## src/rtl/if_id_buffer_pkg.sv

```systemverilog
// Shared definitions for the IF/ID pipeline buffer: instruction encodings,
// opcode field layout, FSM state encoding and the immediate-class decoder.
package if_id_buffer_pkg;

   // Canonical no-operation word driven to decode during bubbles and flushes.
   localparam logic [15:0] NOP_WORD = 16'h0000;

   // Opcode field position inside an instruction word.
   localparam int unsigned OPC_MSB = 15;
   localparam int unsigned OPC_LSB = 11;

   // Opcodes whose two top bits match this prefix carry a trailing immediate word.
   localparam logic [1:0] IMM_CLASS = 2'b11;

   // Legacy state encodings, kept as explicit constants for compatibility.
   localparam logic [0:0] S_INSTR_ENC = 1'b0;
   localparam logic [0:0] S_IMM_ENC   = 1'b1;

   typedef enum logic [0:0] {
      S_INSTR = S_INSTR_ENC,   // expecting an opcode word
      S_IMM   = S_IMM_ENC      // expecting the immediate word of a held opcode
   } state_e;

   // True when the word's opcode belongs to the immediate-bearing class.
   function automatic logic is_imm_op(input logic [15:0] word);
      logic [OPC_MSB-OPC_LSB:0] opc;
      opc = word[OPC_MSB:OPC_LSB];
      return (opc[OPC_MSB-OPC_LSB -: 2] == IMM_CLASS);
   endfunction

endpackage

```

## src/rtl/if_id_buffer.sv

```systemverilog
// IF/ID pipeline buffer. Passes single-word instructions through with one
// cycle of latency and assembles opcode+immediate pairs over two cycles,
// inserting one bubble. Supports hazard stalls and branch/interrupt flushes.
module if_id_buffer
   import if_id_buffer_pkg::*;
#(
   parameter int unsigned ADDR_W  = 32,
   parameter int unsigned INSTR_W = 16
) (
   input  logic               clk,
   input  logic               rst,
   input  logic [INSTR_W-1:0] instr_in,
   input  logic [ADDR_W-1:0]  pc_in,
   input  logic               stall,
   input  logic               flush,
   output logic               fetch_en,
   output logic [INSTR_W-1:0] instr_out,
   output logic [INSTR_W-1:0] imm_out,
   output logic [ADDR_W-1:0]  pc_out,
   output logic               has_imm_out,
   output logic               valid_out
);

   localparam logic [INSTR_W-1:0] NOP = INSTR_W'(NOP_WORD);

   state_e               state_q, state_d;
   logic [INSTR_W-1:0]   hold_instr_q, hold_instr_d;
   logic [ADDR_W-1:0]    hold_pc_q, hold_pc_d;
   logic [INSTR_W-1:0]   instr_q, instr_d;
   logic [INSTR_W-1:0]   imm_q, imm_d;
   logic [ADDR_W-1:0]    pc_q, pc_d;
   logic                 has_imm_q, has_imm_d;
   logic                 valid_q, valid_d;

   // Fetch advances whenever the hazard unit is not holding the pipeline.
   always_comb begin
      fetch_en = ~stall;
   end

   // Next-state logic: flush dominates stall; stall freezes everything.
   always_comb begin
      state_d      = state_q;
      hold_instr_d = hold_instr_q;
      hold_pc_d    = hold_pc_q;
      instr_d      = instr_q;
      imm_d        = imm_q;
      pc_d         = pc_q;
      has_imm_d    = has_imm_q;
      valid_d      = valid_q;

      if (flush) begin
         state_d      = S_INSTR;
         hold_instr_d = '0;
         hold_pc_d    = '0;
         instr_d      = NOP;
         imm_d        = '0;
         pc_d         = '0;
         has_imm_d    = 1'b0;
         valid_d      = 1'b0;
      end else if (!stall) begin
         case (state_q)
            S_INSTR: begin
               if (is_imm_op(16'(instr_in))) begin
                  // Park the opcode until its immediate arrives; emit a bubble.
                  hold_instr_d = instr_in;
                  hold_pc_d    = pc_in;
                  instr_d      = NOP;
                  imm_d        = '0;
                  has_imm_d    = 1'b0;
                  valid_d      = 1'b0;
                  state_d      = S_IMM;
               end else begin
                  instr_d   = instr_in;
                  pc_d      = pc_in;
                  imm_d     = '0;
                  has_imm_d = 1'b0;
                  valid_d   = 1'b1;
               end
            end
            S_IMM: begin
               instr_d   = hold_instr_q;
               pc_d      = hold_pc_q;
               imm_d     = instr_in;
               has_imm_d = 1'b1;
               valid_d   = 1'b1;
               state_d   = S_INSTR;
            end
            default: state_d = S_INSTR;
         endcase
      end
   end

   // State and output registers with asynchronous active-high reset.
   always_ff @(posedge clk or posedge rst) begin
      if (rst) begin
         state_q      <= S_INSTR;
         hold_instr_q <= '0;
         hold_pc_q    <= '0;
         instr_q      <= NOP;
         imm_q        <= '0;
         pc_q         <= '0;
         has_imm_q    <= 1'b0;
         valid_q      <= 1'b0;
      end else begin
         state_q      <= state_d;
         hold_instr_q <= hold_instr_d;
         hold_pc_q    <= hold_pc_d;
         instr_q      <= instr_d;
         imm_q        <= imm_d;
         pc_q         <= pc_d;
         has_imm_q    <= has_imm_d;
         valid_q      <= valid_d;
      end
   end

   assign instr_out   = instr_q;
   assign imm_out     = imm_q;
   assign pc_out      = pc_q;
   assign has_imm_out = has_imm_q;
   assign valid_out   = valid_q;

endmodule

```

## config.mk

```make
export PLATFORM = ihp-sg13g2
export DESIGN_NAME = if_id_buffer
export DESIGN_NICKNAME = d
export VERILOG_FILES = /design/src/rtl/if_id_buffer_pkg.sv /design/src/rtl/if_id_buffer.sv
export SDC_FILE = /design/constraint.sdc
export NUM_CORES = 1
export LEC_CHECK = 0
export BUFFER_PORTS_ARGS = -buffer_cell sg13g2_buf_2
export CORE_MARGIN = 22
export CORE_UTILIZATION = 35
export DETAILED_ROUTE_END_ITERATION = 16
export GPL_TIMING_DRIVEN = 0
export HOLD_SLACK_MARGIN = 0.08
export SYNTH_ARGS = -nofsm -noshare
export SYNTH_HDL_FRONTEND = slang
export SYNTH_SLANG_ARGS = --single-unit
```

## constraint.sdc

```tcl
create_clock -name clk -period 5.7 [get_ports clk]
set_input_delay 0.57 -clock clk [delete_from_list [all_inputs] [get_ports clk]]
set_output_delay 0.57 -clock clk [all_outputs]
set_load 0.02 [all_outputs]
```

======== Word level (Yosys, flattened, before mapping) ========
Index checks and enable logic that the tools add are counted.
cells by class
  add/sub/neg operators ................... 0
  $mul .................................... 0
  div/mod/pow operators ................... 0
  order comparisons ....................... 0
  eq/ne operators ......................... 4
  shift-type cells ........................ 0
  mux-type cells .......................... 30
  bitwise operators ....................... 2
  reduce and logical (&&, ||, !) cells .... 3
operators by type and width
  operator                                        number
  two-way mux 32 bit                              7
  two-way mux 16 bit                              9
  case mux 16 bit (2 select lines)                2
  case mux 32 bit (2 select lines)                1
  two-way mux 1 bit                               8
  case mux 1 bit (2 select lines)                 3
  != test 3 bit (second input constant)           1
  AND reduction 3 bit                             1
  equality test 2 bit (second input constant)     1
  != test 2 x 1 -> 1 bit (second input constant)  1
  != test 2 bit (second input constant)           1
  inverter 1 bit                                  2
  AND reduction 2 bit                             1
  nonzero test 2 bit                              1
storage, ports and cells
  register bits ........................... 115
  bits in latches ......................... 0
  bits in writable memories ............... 0
  memory bits (read-only) ................. 0
  input bits .............................. 52
  output and inout bits ................... 67
  word-level logic and storage cells ...... 47
  memories kept ........................... 0

======== Longest topological paths before layout ========
Gate-level depths: netlist of run 1.
  depth in word-level cells ............... 5
  depth in mapped cells ................... 7

======== Worst setup path before layout of run 1 ========
No wires, ideal clock.
  kind .................................... input port to output port
  start ................................... in stall
  end ..................................... out fetch_en
  arrival time ............................ 750 ps
  data required time ...................... 5130 ps
  path slack .............................. 4380 ps
  cell stages on the path ................. 2
  buffers on the path ..................... 1
  cell sequence ........................... buf_4 > inv_1
on the way
  longest elaborated chain between the ends .. 1
RTL lines
  item            RTL line            RTL
  from (decl)     if_id_buffer.sv:14  input logic stall,
  inverter 1 bit  if_id_buffer.sv:37  fetch_en = ~stall;
  to (decl)       if_id_buffer.sv:16  output logic fetch_en,
No other way between the ends.

======== Final worst setup path of run 1 ========
  start ................................... in instr_in[14]
  end ..................................... reg hold_pc_q[1]
on the way
  longest elaborated chain between the ends .. 3
RTL lines
  item                                  RTL line                RTL
  from (decl)                           if_id_buffer.sv:12      input logic [INSTR_W-1:0] instr_in,
  equality test 2 bit                   if_id_buffer_pkg.sv:28  return (opc[OPC_MSB-OPC_LSB -: 2] == IMM_CLASS);
  nonzero test 2 bit (no source line)   -
  AND reduction 3 bit (no source line)  -
  to (signal assigned)                  if_id_buffer.sv:107     hold_pc_q <= hold_pc_d;
  to (decl)                             if_id_buffer.sv:28      logic [ADDR_W-1:0] hold_pc_q, hold_pc_d;
No other way between the ends.
A chain may end at the register's enable or synchronous reset.

==> flow_metrics.py, run 1 <==
metrics = {
    "layout": {
        "layout-drive-gt1-share": 0.2277,
        "nFillCells": 1702,
        "diodes": 0,
        "num-nets-final": 880,
        "area_growth_pct": 31.15,
        "fin_area_sq_um": 13050,
    },
    "hold_path": {
        "min_path_cells": 2,
        "hold_start": "imm_out[3]$_DFFE_PP0P_",
        "holdPathEnd": "imm_out[3]$_DFFE_PP0P_",
        "min_path_type": "reg -> reg",
    },
    "pwr": {
        "leakagePower_nw": 1015,
        "ir_drop_mv": 5.442,
        "power_density_nw_per_um2": 189.5,
        "total_power_mw": 2.473,
    },
    "clock_network": {
        "htreeDepth": 5,
        "cts.clk_slew.worst_paths_ps": 20,
        "cts_sinks": 115,
        "cts_tree": "done",
        "clk_latency_ps": 370,
        "cts_buffers": 49,
        "cts_setup_buffers": 0,
        "holdBufCountCts": 0,
        "ctsResizeCount": 0,
        "cts_buffer_depth": 3,
        "cts_root_buf": "buf_8",
    },
    "route": {
        "dr_wl_metal3_microns": 11950,
        "dr.pass1.iters": 4,
        "vias": 4827,
        "drt-metal2-wl_microns": 12810,
        "viasPerCell": 5.753,
        "drtIter0Drc": 238,
        "ant_nets": 0,
        "routed-wl-metal4_microns": 165,
        "avgRoutedWirePerCell_microns": 29.71,
        "wl_microns": 24930,
        "drc": 0,
    },
    "place": {
        "place.detailed.hpwl_microns": 19260,
        "io_buffers": 117,
        "place_area_sq_um": 11480,
        "gp_congestion": 0.5302,
    },
    "floorplan": {
        "start_util": 0.3552,
        "dieHeight_microns": 212.6,
        "die-area_sq_um": 45220,
        "nWellTaps": 0,
        "ios": 119,
        "num_rows": 44,
        "core_area_sq_um": 28020,
        "die_w_microns": 212.6,
    },
    "worst_setup_path": {
        "rr_worst_depth": 10,
        "cp_max_fo": 8,
        "cp.required_ps": 5940,
        "worstReg2RegStart": "state_q$_DFFE_PP0P_",
        "rr_endpoint": "hold_pc_q[1]$_DFFE_PP0P_",
        "critPathLaunchType": "input pin",
        "worstSetupEndpointType": "flop",
        "rrSetupSlack_ps": 4040,
        "critical_path_arrival_ps": 1920,
        "crit_type": "in -> reg",
    },
    "synthesis": {
        "ys_warn_count": 1,
        "yosysMostFrequentCell": "o21ai_1",
        "ys_types": 22,
        "synthFlopType": "dfrbpq_1",
        "avgSynthCellArea_sq_um": 16.70,
        "synthesis.area_sq_um": 9954,
        "synth_commonest_cells": "141 x o21ai_1, 115 x dfrbpq_1, 99 x inv_1",
        "ys_seq_elements": 115,
        "synth_top_area_share": 0.5660,
        "synth_area_leaders": "dfrbpq_1 57%, o21ai_1 13%, mux2_1 5.8%, inv_1 5.4%, nor2b_1 4.4%",
        "seq_area_frac_synth": 0.5660,
        "syn_inst": 596,
        "syn_nets": 648,
        "yosys.area.top_type": "dfrbpq_1",
    },
    "timing": {
        "slew_viol_final": 0,
        "grt_setup_unrepaired": "false",
        "fin_crit_sh": 0.2943,
        "fmax_mhz": 596.2,
        "tightestPinTransition_ps": 256.8,
        "relSlewSlack": 0.8976,
        "hold_viol": 0,
        "setup_tns_ps": 0,
        "skew_ps": 3.073,
        "drv_fanout": 1,
        "setup_violations": 0,
        "fin_crit_ps": 1677,
    },
    "global_routing": {
        "antenna_found_initial": 0,
        "grt_max_degree": 17,
        "grt_pass1_vias": 5316,
        "grt_use_total": 0.07543,
        "grt-ovfl-total": 0,
        "grt_pass1_wl_microns": 37970,
    },
    "status": {
        "outcome": "finished with violations",
        "violations": "max-fanout violations",
    },
    "job": {
        "maxCapViolCount": 0,
    },
}
worst max-delay path by stage:
stage	from	to	slack, ps	depth (start not counted)
after global routing	state_q$_DFFE_PP0P_	hold_pc_q[1]$_DFFE_PP0P_	3870	10
after floorplan	rst	has_imm_out$_DFFE_PP0P_	2950	1
after global placement	rst	pc_out[9]$_DFFE_PP0P_	2060	2
after CTS	state_q$_DFFE_PP0P_	hold_pc_q[1]$_DFFE_PP0P_	4000	10
after detailed placement	instr_in[15]	hold_pc_q[1]$_DFFE_PP0P_	3630	10
final	instr_in[14]	hold_pc_q[1]$_DFFE_PP0P_	4020	10
worst max-delay path, stage by stage:
cell and delay [ps]:
buf_2 90, nand3b_1 60, buf_4 100, buf_1 160, nand2b_1 120, buf_4 120, buf_1 230, buf_4 180
buf_1 200, o21ai_1 90
final cells by class:
class                      instances  area, sq um  share of cell area
buffer                            48        453.6             0.03475
clock buffer                      49         1504              0.1152
clock inverter                    13        70.76            0.005420
inverter                          99        538.9             0.04128
multi-input combinational        334         3328              0.2549
sequential                       115         5634              0.4315
timing repair buffer             181         1526              0.1169
power by group:
part | internal, mW | switching, mW
Sequential | 1.14 | 0.0112
Clock | 0.837 | 0.327
Combinational | 0.0620 | 0.0975
Total | 2.04 | 0.436
kinds of logic after synthesis:
logic type / after synthesis / synth area share
multiplexers: 32 / 0.05833
AND/OR/NAND/NOR: 127 / 0.1125
flip-flops: 115 / 0.5660
AO/OA/AOI/OAI: 175 / 0.1635
buffers and inverters: 147 / 0.09971
state kept, by name, indices dropped and copies added (netlist names):
| name | count |
|---|---|
| state_q | 1 |
| hold_instr_q | 16 |
| imm_out | 16 |
| hold_pc_q | 32 |
| pc_out | 32 |
| has_imm_out | 1 |
| valid_out | 1 |
| instr_out | 16 |
per-stage QoR:
stage / util / setup slack (ps) / instances / hold slack [ps]
5_1_grt: 0.4659 / 3870 / 839 / 289.0
3_3_place_gp: 0.3931 / 2063 / 713 / 272.8
3_5_place_dp: 0.4097 / 3630 / 777 / 276.7
6_report: 0.4659 / 4023 / 839 / 277.7
2_1_floorplan: - / 2950 / 596 / 269.6
4_1_cts: 0.4659 / 3999 / 839 / 282.0
cells in the final DEF, fill, tap and decap left out:
| cell type | instances |
|---|---|
| nand2_2 | 1 |
| nor3_1 | 2 |
| o21ai_1 | 141 |
| nor2b_2 | 1 |
| buf_4 | 12 |
| buf_16 | 16 |
| nand3_1 | 46 |
| nand3b_1 | 1 |
| buf_1 | 90 |
| dfrbpq_1 | 115 |
| and2_1 | 1 |
| a221oi_1 | 2 |
| buf_2 | 127 |
| nand2b_1 | 2 |
| nor2b_1 | 48 |
| a22oi_1 | 14 |
| nand2_1 | 20 |
| nor2_2 | 1 |
| buf_8 | 33 |
| nor2_1 | 4 |
| a21oi_1 | 17 |
| mux2_1 | 32 |
| inv_1 | 112 |
| a21o_1 | 1 |
layer usage:
layer	track usage	vias up	part of all wire
Metal3	0.1297	36	0.48
Metal5	0	-	0
Metal4	0	0	0.0066
Metal2	0.1771	2255	0.51
Metal1	-	2536	-
Note: power is estimated with default switching activity, not from simulation.
==> run 2, diff against run 1 <==
--- a/config.mk
+++ b/config.mk
@@ -5,6 +5,7 @@
 export SDC_FILE = /design/constraint.sdc
 export NUM_CORES = 1
 export LEC_CHECK = 0
+export ABC_AREA = 1
 export BUFFER_PORTS_ARGS = -buffer_cell sg13g2_buf_2
 export CORE_MARGIN = 22
 export CORE_UTILIZATION = 35
==> constraint.sdc (replaced) <==
create_clock -name clk -period 1.45 [get_ports clk]
set_input_delay 0.145 -clock clk [delete_from_list [all_inputs] [get_ports clk]]
set_output_delay 0.145 -clock clk [all_outputs]
set_load 0.02 [all_outputs]
==> flow_metrics.py, run 2 <==
metrics = {
    "timing": {
        "drv_fanout": 1,
        "fmax_mhz": 739.9,
        "slew_viol_final": 0,
        "worst_slack_ps": 98.42,
        "fin_crit_ps": 1352,
        "setup_violations": 0,
        "tightestPinTransition_ps": 267.8,
        "fin_crit_sh": 0.9321,
        "skew_ps": 8.005,
        "relSlewSlack": 0.8932,
        "hold_viol": 0,
    },
    "synthesis": {
        "synth_comb_area_leader": "simple AND/OR/NAND/NOR gates",
        "seq_area_frac_synth": 0.5546,
        "ys_types": 18,
        "synth_compound_area_frac": 0.04161,
        "synth_commonest_cells": "245 x nand2_1, 115 x dfrbpq_1, 92 x nand3_1",
        "syn_inst": 666,
        "yosysMostFrequentCell": "nand2_1",
        "synth_xor_area_frac": 0,
        "ys_warn_count": 1,
        "synth_top_area_share": 0.5546,
        "synth_area_leaders": "dfrbpq_1 55%, nand2_1 18%, nand3_1 8.2%, nor2_1 4.6%, a21oi_1 2.5%",
        "synthesis.area_sq_um": 10160,
        "synthFlopType": "dfrbpq_1",
        "avgSynthCellArea_sq_um": 15.25,
        "yosys.area.top_type": "dfrbpq_1",
        "ys_seq_elements": 115,
        "synth.area.mux_share": 0,
        "syn_nets": 718,
        "synthSimpleGateAreaFrac": 0.3347,
    },
    "worst_setup_path": {
        "cp.required_ps": 1690,
        "crit_type": "in -> reg",
        "critical_path_arrival_ps": 1600,
        "cp_max_fo": 8,
        "worstSetupEndpointType": "flop",
        "critPathLaunchType": "input pin",
    },
    "floorplan": {
        "die_w_microns": 214.4,
        "die-area_sq_um": 45950,
        "ios": 119,
        "nWellTaps": 0,
        "core_area_sq_um": 28260,
        "start_util": 0.3595,
        "num_rows": 44,
        "dieHeight_microns": 214.4,
    },
    "layout": {
        "stdcell_count": 975,
        "diodes": 0,
        "layout-drive-gt1-share": 0.2236,
        "area_growth_pct": 40.36,
        "final_common_cell": "nand2_1",
        "num-nets-final": 1016,
        "register_area_sq_um": 5634,
        "nFillCells": 1616,
        "multi_input_comb_area_sq_um": 3823,
        "fin_area_sq_um": 14260,
        "most-common-layout-cells": "245 x nand2_1, 143 x buf_2, 115 x dfrbpq_1",
    },
    "pwr": {
        "intPower_mw": 8.153,
        "p_sw_mw": 1.847,
        "power_density_nw_per_um2": 701.4,
        "clkPwrFrac": 0.460,
        "sequentialPowerShare": 0.457,
        "sw_frac_of_total": 0.1847,
        "ir_drop_mv": 25.10,
        "leakagePower_nw": 984.7,
        "combPwrFrac": 0.084,
    },
    "route": {
        "avgRoutedWirePerCell_microns": 26.81,
        "vias": 5352,
        "ant_nets": 0,
        "drc": 0,
        "drtIter0Drc": 264,
        "viasPerCell": 5.489,
        "dr.pass1.iters": 4,
        "wl_microns": 26140,
    },
    "global_routing": {
        "grt_use_total": 0.07781,
        "grt-ovfl-total": 0,
        "grt_pass1_vias": 5829,
        "grt_pass1_wl_microns": 39960,
        "antenna_found_initial": 0,
        "grt_max_degree": 17,
    },
    "place": {
        "place_area_sq_um": 11720,
        "place.detailed.hpwl_microns": 19690,
        "placedCellCount": 852,
        "gp_congestion": 0.5130,
        "preCtsSetupSlack_ps": -54.98,
        "io_buffers": 118,
    },
    "hold_path": {
        "min_path_type": "in -> reg",
    },
    "clock_network": {
        "cts_buffers": 49,
        "cts_root_buf": "buf_8",
        "cts_sinks": 115,
        "cts.clk_slew.worst_paths_ps": 20,
        "htreeDepth": 5,
        "clk_latency_ps": 370,
        "cts_tree": "done",
        "cts_buffer_depth": 3,
    },
    "status": {
        "violations": "max-fanout violations",
        "outcome": "finished with violations",
    },
    "job": {
        "maxCapViolCount": 0,
    },
}
## run 2: changes by cell type in the layout (fill, tap and decap cells not counted), moves of 16 or more
cell | before | now
inv_1 | 112 | 34
dlygate4sd3_1 | 0 | 56
nor2_1 | 4 | 64
nand4_1 | 0 | 22
buf_2 | 127 | 143
nand3_1 | 46 | 92
nor2b_1 | 48 | 2
o21ai_1 | 141 | 17
nand2_1 | 20 | 245
mux2_1 | 32 | 0
## run 2: worst max-delay path, stage by stage
cell           delay (ps)
dlygate4sd3_1         360
buf_2                 100
inv_2                  80
nor2_1                 50
buf_4                  80
buf_2                 130
a21oi_2               200
buf_8                 130
buf_1                 170
nand2_1                90
nand2_1                50
## run 2: kinds of logic after synthesis
| family | after synthesis |
|---|---|
| AOI/OAI and AO/OA | 46 |
| buffers and inverters | 74 |
| DFF | 115 |
| and+or+nand+nor | 431 |
## run 2: path summary, 6_finish.rpt
| kind | endpoint | slack [ps] | cells after the start | from |
|---|---|---|---|---|
| setup / recovery | pc_out[13]$_DFFE_PP0P_ | 100 | 11 | stall |
| hold / removal | instr_out[10]$_DFFE_PP0P_ | 160 | 6 | flush |
| setup reg to reg | pc_out[3]$_DFFE_PP0P_ | 110 | 8 | state_q$_DFFE_PP0P_ |
| hold reg to reg | pc_out[19]$_DFFE_PP0P_ | 290 | 2 | pc_out[19]$_DFFE_PP0P_ |
| max in group asynchronous | hold_instr_q[1]$_DFFE_PP0P_ | 670 | 5 | rst |
| min in group asynchronous | pc_out[26]$_DFFE_PP0P_ | 190 | 3 | rst |
## run 2: layout make-up
class                   count  share of cell area
flip-flops and latches    115              0.3951
clock inverters            13            0.004962
clock buffers              49              0.1055
inverters                  26             0.01082
multi-input cells         477              0.2681
plain buffers              48             0.03855
repair buffers            247              0.1770
## run 2: power groups by stage
| stage | combinational [mW] | sequential, mW | clock, mW |
|---|---|---|---|
| 2_1_floorplan | 0.320 | 4.67 | 0 |
| 3_3_place_gp | 0.690 | 4.60 | 0 |
| 3_5_place_dp | 0.744 | 4.60 | 0 |
| 4_1_cts | 0.841 | 4.57 | 4.63 |
| 5_1_grt | 0.924 | 4.58 | 4.83 |
| 6_report | 0.837 | 4.57 | 4.60 |
## run 2: what timing repair did
item                                   CTS  global route
resized for setup                        0             5
hold buffers                            56             0
setup buffers                            0             5
endpoints found under the hold margin  113             0
setup endpoints to repair                0            40
## run 2: metal layers
layer   routed length, microns  vias up  track usage
Metal5                       0        -            0
Metal4                     533        0     0.001271
Metal3                   12290       77       0.1317
Metal2                   13320     2411       0.1839
Metal1                       -     2864            -
## run 2: metrics by stage
stage                       util  hold slack, ps  setup TNS [ps]  power [mW]
after global routing      0.5046           148.7          -3.424       10.33
after global placement    0.3974           276.5          -49270       5.295
after CTS                 0.5030           126.7               0       10.04
final                     0.5046           157.4               0       10.00
after detailed placement  0.4149           281.2          -471.5       5.340
after floorplan                -           216.5               0       4.991
==> run 3, diff against run 2 <==
--- a/config.mk
+++ b/config.mk
@@ -12,6 +12,7 @@
 export DETAILED_ROUTE_END_ITERATION = 16
 export GPL_TIMING_DRIVEN = 0
 export HOLD_SLACK_MARGIN = 0.08
+export REMOVE_ABC_BUFFERS = 1
 export SYNTH_ARGS = -nofsm -noshare
 export SYNTH_HDL_FRONTEND = slang
 export SYNTH_SLANG_ARGS = --single-unit
==> constraint.sdc (replaced) <==
create_clock -name clk -period 1.4 [get_ports clk]
set_input_delay 0.14 -clock clk [delete_from_list [all_inputs] [get_ports clk]]
set_output_delay 0.14 -clock clk [all_outputs]
set_load 0.02 [all_outputs]
==> flow_metrics.py, run 3 (same netlist as run 2, synthesis figures left out) <==
metrics = {
    "status": {
        "outcome": "finished with violations",
        "violations": "max-fanout violations",
    },
    "hold_path": {
        "min_path_cells": 4,
        "holdPathEnd": "hold_instr_q[2]$_DFFE_PP0P_",
        "min_path_type": "in -> reg",
        "hold_start": "stall",
    },
    "clock_network": {
        "cts_buffer_depth": 3,
        "cts_root_buf": "buf_8",
        "cts.clk_slew.worst_paths_ps": 20,
        "clk_latency_ps": 370,
        "cts_tree": "done",
        "cts_buffers": 49,
        "cts_sinks": 115,
        "htreeDepth": 5,
    },
    "global_routing": {
        "grt_max_degree": 17,
        "grt_use_total": 0.08095,
        "antenna_found_initial": 0,
        "grt-ovfl-total": 0,
        "grt_pass1_wl_microns": 41130,
        "grt_pass1_vias": 5663,
    },
    "timing": {
        "drv_fanout": 1,
        "worst_slack_ps": 77.70,
        "relSlewSlack": 0.8994,
        "fmax_mhz": 756.3,
        "fin_crit_sh": 0.9445,
        "tightestPinTransition_ps": 252.2,
        "setup_violations": 0,
        "slew_viol_final": 0,
        "skew_ps": 2.649,
        "hold_viol": 0,
        "fin_crit_ps": 1322,
    },
    "floorplan": {
        "die_w_microns": 214.4,
        "core_area_sq_um": 28260,
        "die-area_sq_um": 45950,
        "ios": 119,
        "num_rows": 44,
        "start_util": 0.3595,
        "nWellTaps": 0,
        "dieHeight_microns": 214.4,
    },
    "job": {
        "maxCapViolCount": 0,
    },
    "layout": {
        "area_growth_pct": 38.45,
        "diodes": 0,
        "most-common-layout-cells": "244 x nand2_1, 133 x buf_2, 114 x dfrbpq_1",
        "num-nets-final": 991,
        "layout-drive-gt1-share": 0.2242,
        "fin_area_sq_um": 14070,
        "nFillCells": 1697,
        "final_common_cell": "nand2_1",
    },
    "worst_setup_path": {
        "worstReg2RegStart": "state_q$_DFFE_PP0P_",
        "cp_max_fo": 8,
        "critPathLaunchType": "flop",
        "critical_path_arrival_ps": 1570,
        "path_cells": "buf_8 > buf_4 > nor2_2 > buf_8 > buf_4 > a21oi_2 > buf_8 > buf_4 > nand2_1 > nand2_1",
        "worstSetupEndpointType": "flop",
        "rr_worst_depth": 10,
        "cp_slowest_stage_delay_ps": 200,
        "crit_type": "reg -> reg",
        "rr_endpoint": "pc_out[18]$_DFFE_PP0P_",
        "crit_slowest_cell": "dfrbpq_2",
        "rrSetupSlack_ps": 80,
        "cp.required_ps": 1650,
    },
    "pwr": {
        "leakagePower_nw": 979.7,
        "power_density_nw_per_um2": 738.8,
        "ir_drop_mv": 16.99,
    },
    "route": {
        "dr.pass1.iters": 4,
        "viasPerCell": 5.604,
        "drc": 0,
        "ant_nets": 0,
        "wl_microns": 27720,
        "avgRoutedWirePerCell_microns": 29.18,
        "drtIter0Drc": 260,
        "vias": 5324,
    },
    "place": {
        "place_area_sq_um": 11410,
        "preCtsSetupSlack_ps": -1197,
        "io_buffers": 118,
        "gp_congestion": 0.5058,
        "place.detailed.hpwl_microns": 20280,
    },
}
[run 3: cell types whose count changed in the layout (fill, tap and decap cells not counted), sizes merged]
cell,delta
dlygate4sd3,-7
buf,-18
[run 3: what timing repair did]
action / 4_1_cts / 5_1_grt
hold buffers: 49 / 0
setup endpoints to repair: 106 / 49
pin swaps: 0 / 2
hold endpoints to repair: 111 / 0
gates resized for setup: 48 / 10
setup buffers: 3 / 4
cloned: 0 / 0
[run 3: cell type report]
class / count / area [sq um] / area share
Multi-Input combinational cell: 477 / 3827 / 0.2721
Clock inverter: 13 / 70.76 / 0.005031
Sequential cell: 115 / 5636 / 0.4007
Clock buffer: 49 / 1504 / 0.1069
Timing Repair Buffer: 270 / 2876 / 0.2045
Inverter: 26 / 152.4 / 0.01084
[run 3: worst max-delay path, delay by kind of cell, from the launching register on]
family                 cells  cell delay (ps)
AOI/OAI and AO/OA          1              160
buffers and inverters      6              660
DFF                        1              200
and+or+nand+nor            3              170
[run 3: worst max path at each step]
stage	depth (start not counted)	to	startpoint
floorplan	1	has_imm_out$_DFFE_PP0P_	rst
CTS	12	pc_out[17]$_DFFE_PP0P_	state_q$_DFFE_PP0P_
global placement	4	pc_out[6]$_DFFE_PP0P_	state_q$_DFFE_PP0P_
global route	10	pc_out[30]$_DFFE_PP0P_	state_q$_DFFE_PP0P_
detailed placement	16	pc_out[2]$_DFFE_PP0P_	stall
finish	10	pc_out[18]$_DFFE_PP0P_	state_q$_DFFE_PP0P_
[run 3: metal layers]
| layer | GRT usage | up-vias | wire, microns |
|---|---|---|---|
| Metal5 | 0 | - | 0 |
| Metal1 | - | 2810 | - |
| Metal2 | 0.1994 | 2429 | 14790 |
| Metal4 | 0 | 0 | 488 |
| Metal3 | 0.1319 | 85 | 12440 |
[run 3: through the flow]
stage,hold WS (ps),utilization,setup TNS [ps],std cells,total power [mW]
3_3_place_gp,278.7,0.3779,-394010,736,5.438
6_report,87.95,0.4977,0,950,10.39
2_1_floorplan,192.7,-,-147070,618,5.113
5_1_grt,100.8,0.4977,-0.4549,950,10.70
3_5_place_dp,282.4,0.4036,-63200,836,5.500
4_1_cts,84.68,0.4938,0,946,10.42
[run 3: power breakdown]
group          internal (mW)  switching [mW]
clock network           3.41            1.38
registers               4.67          0.0580
logic                  0.358           0.515
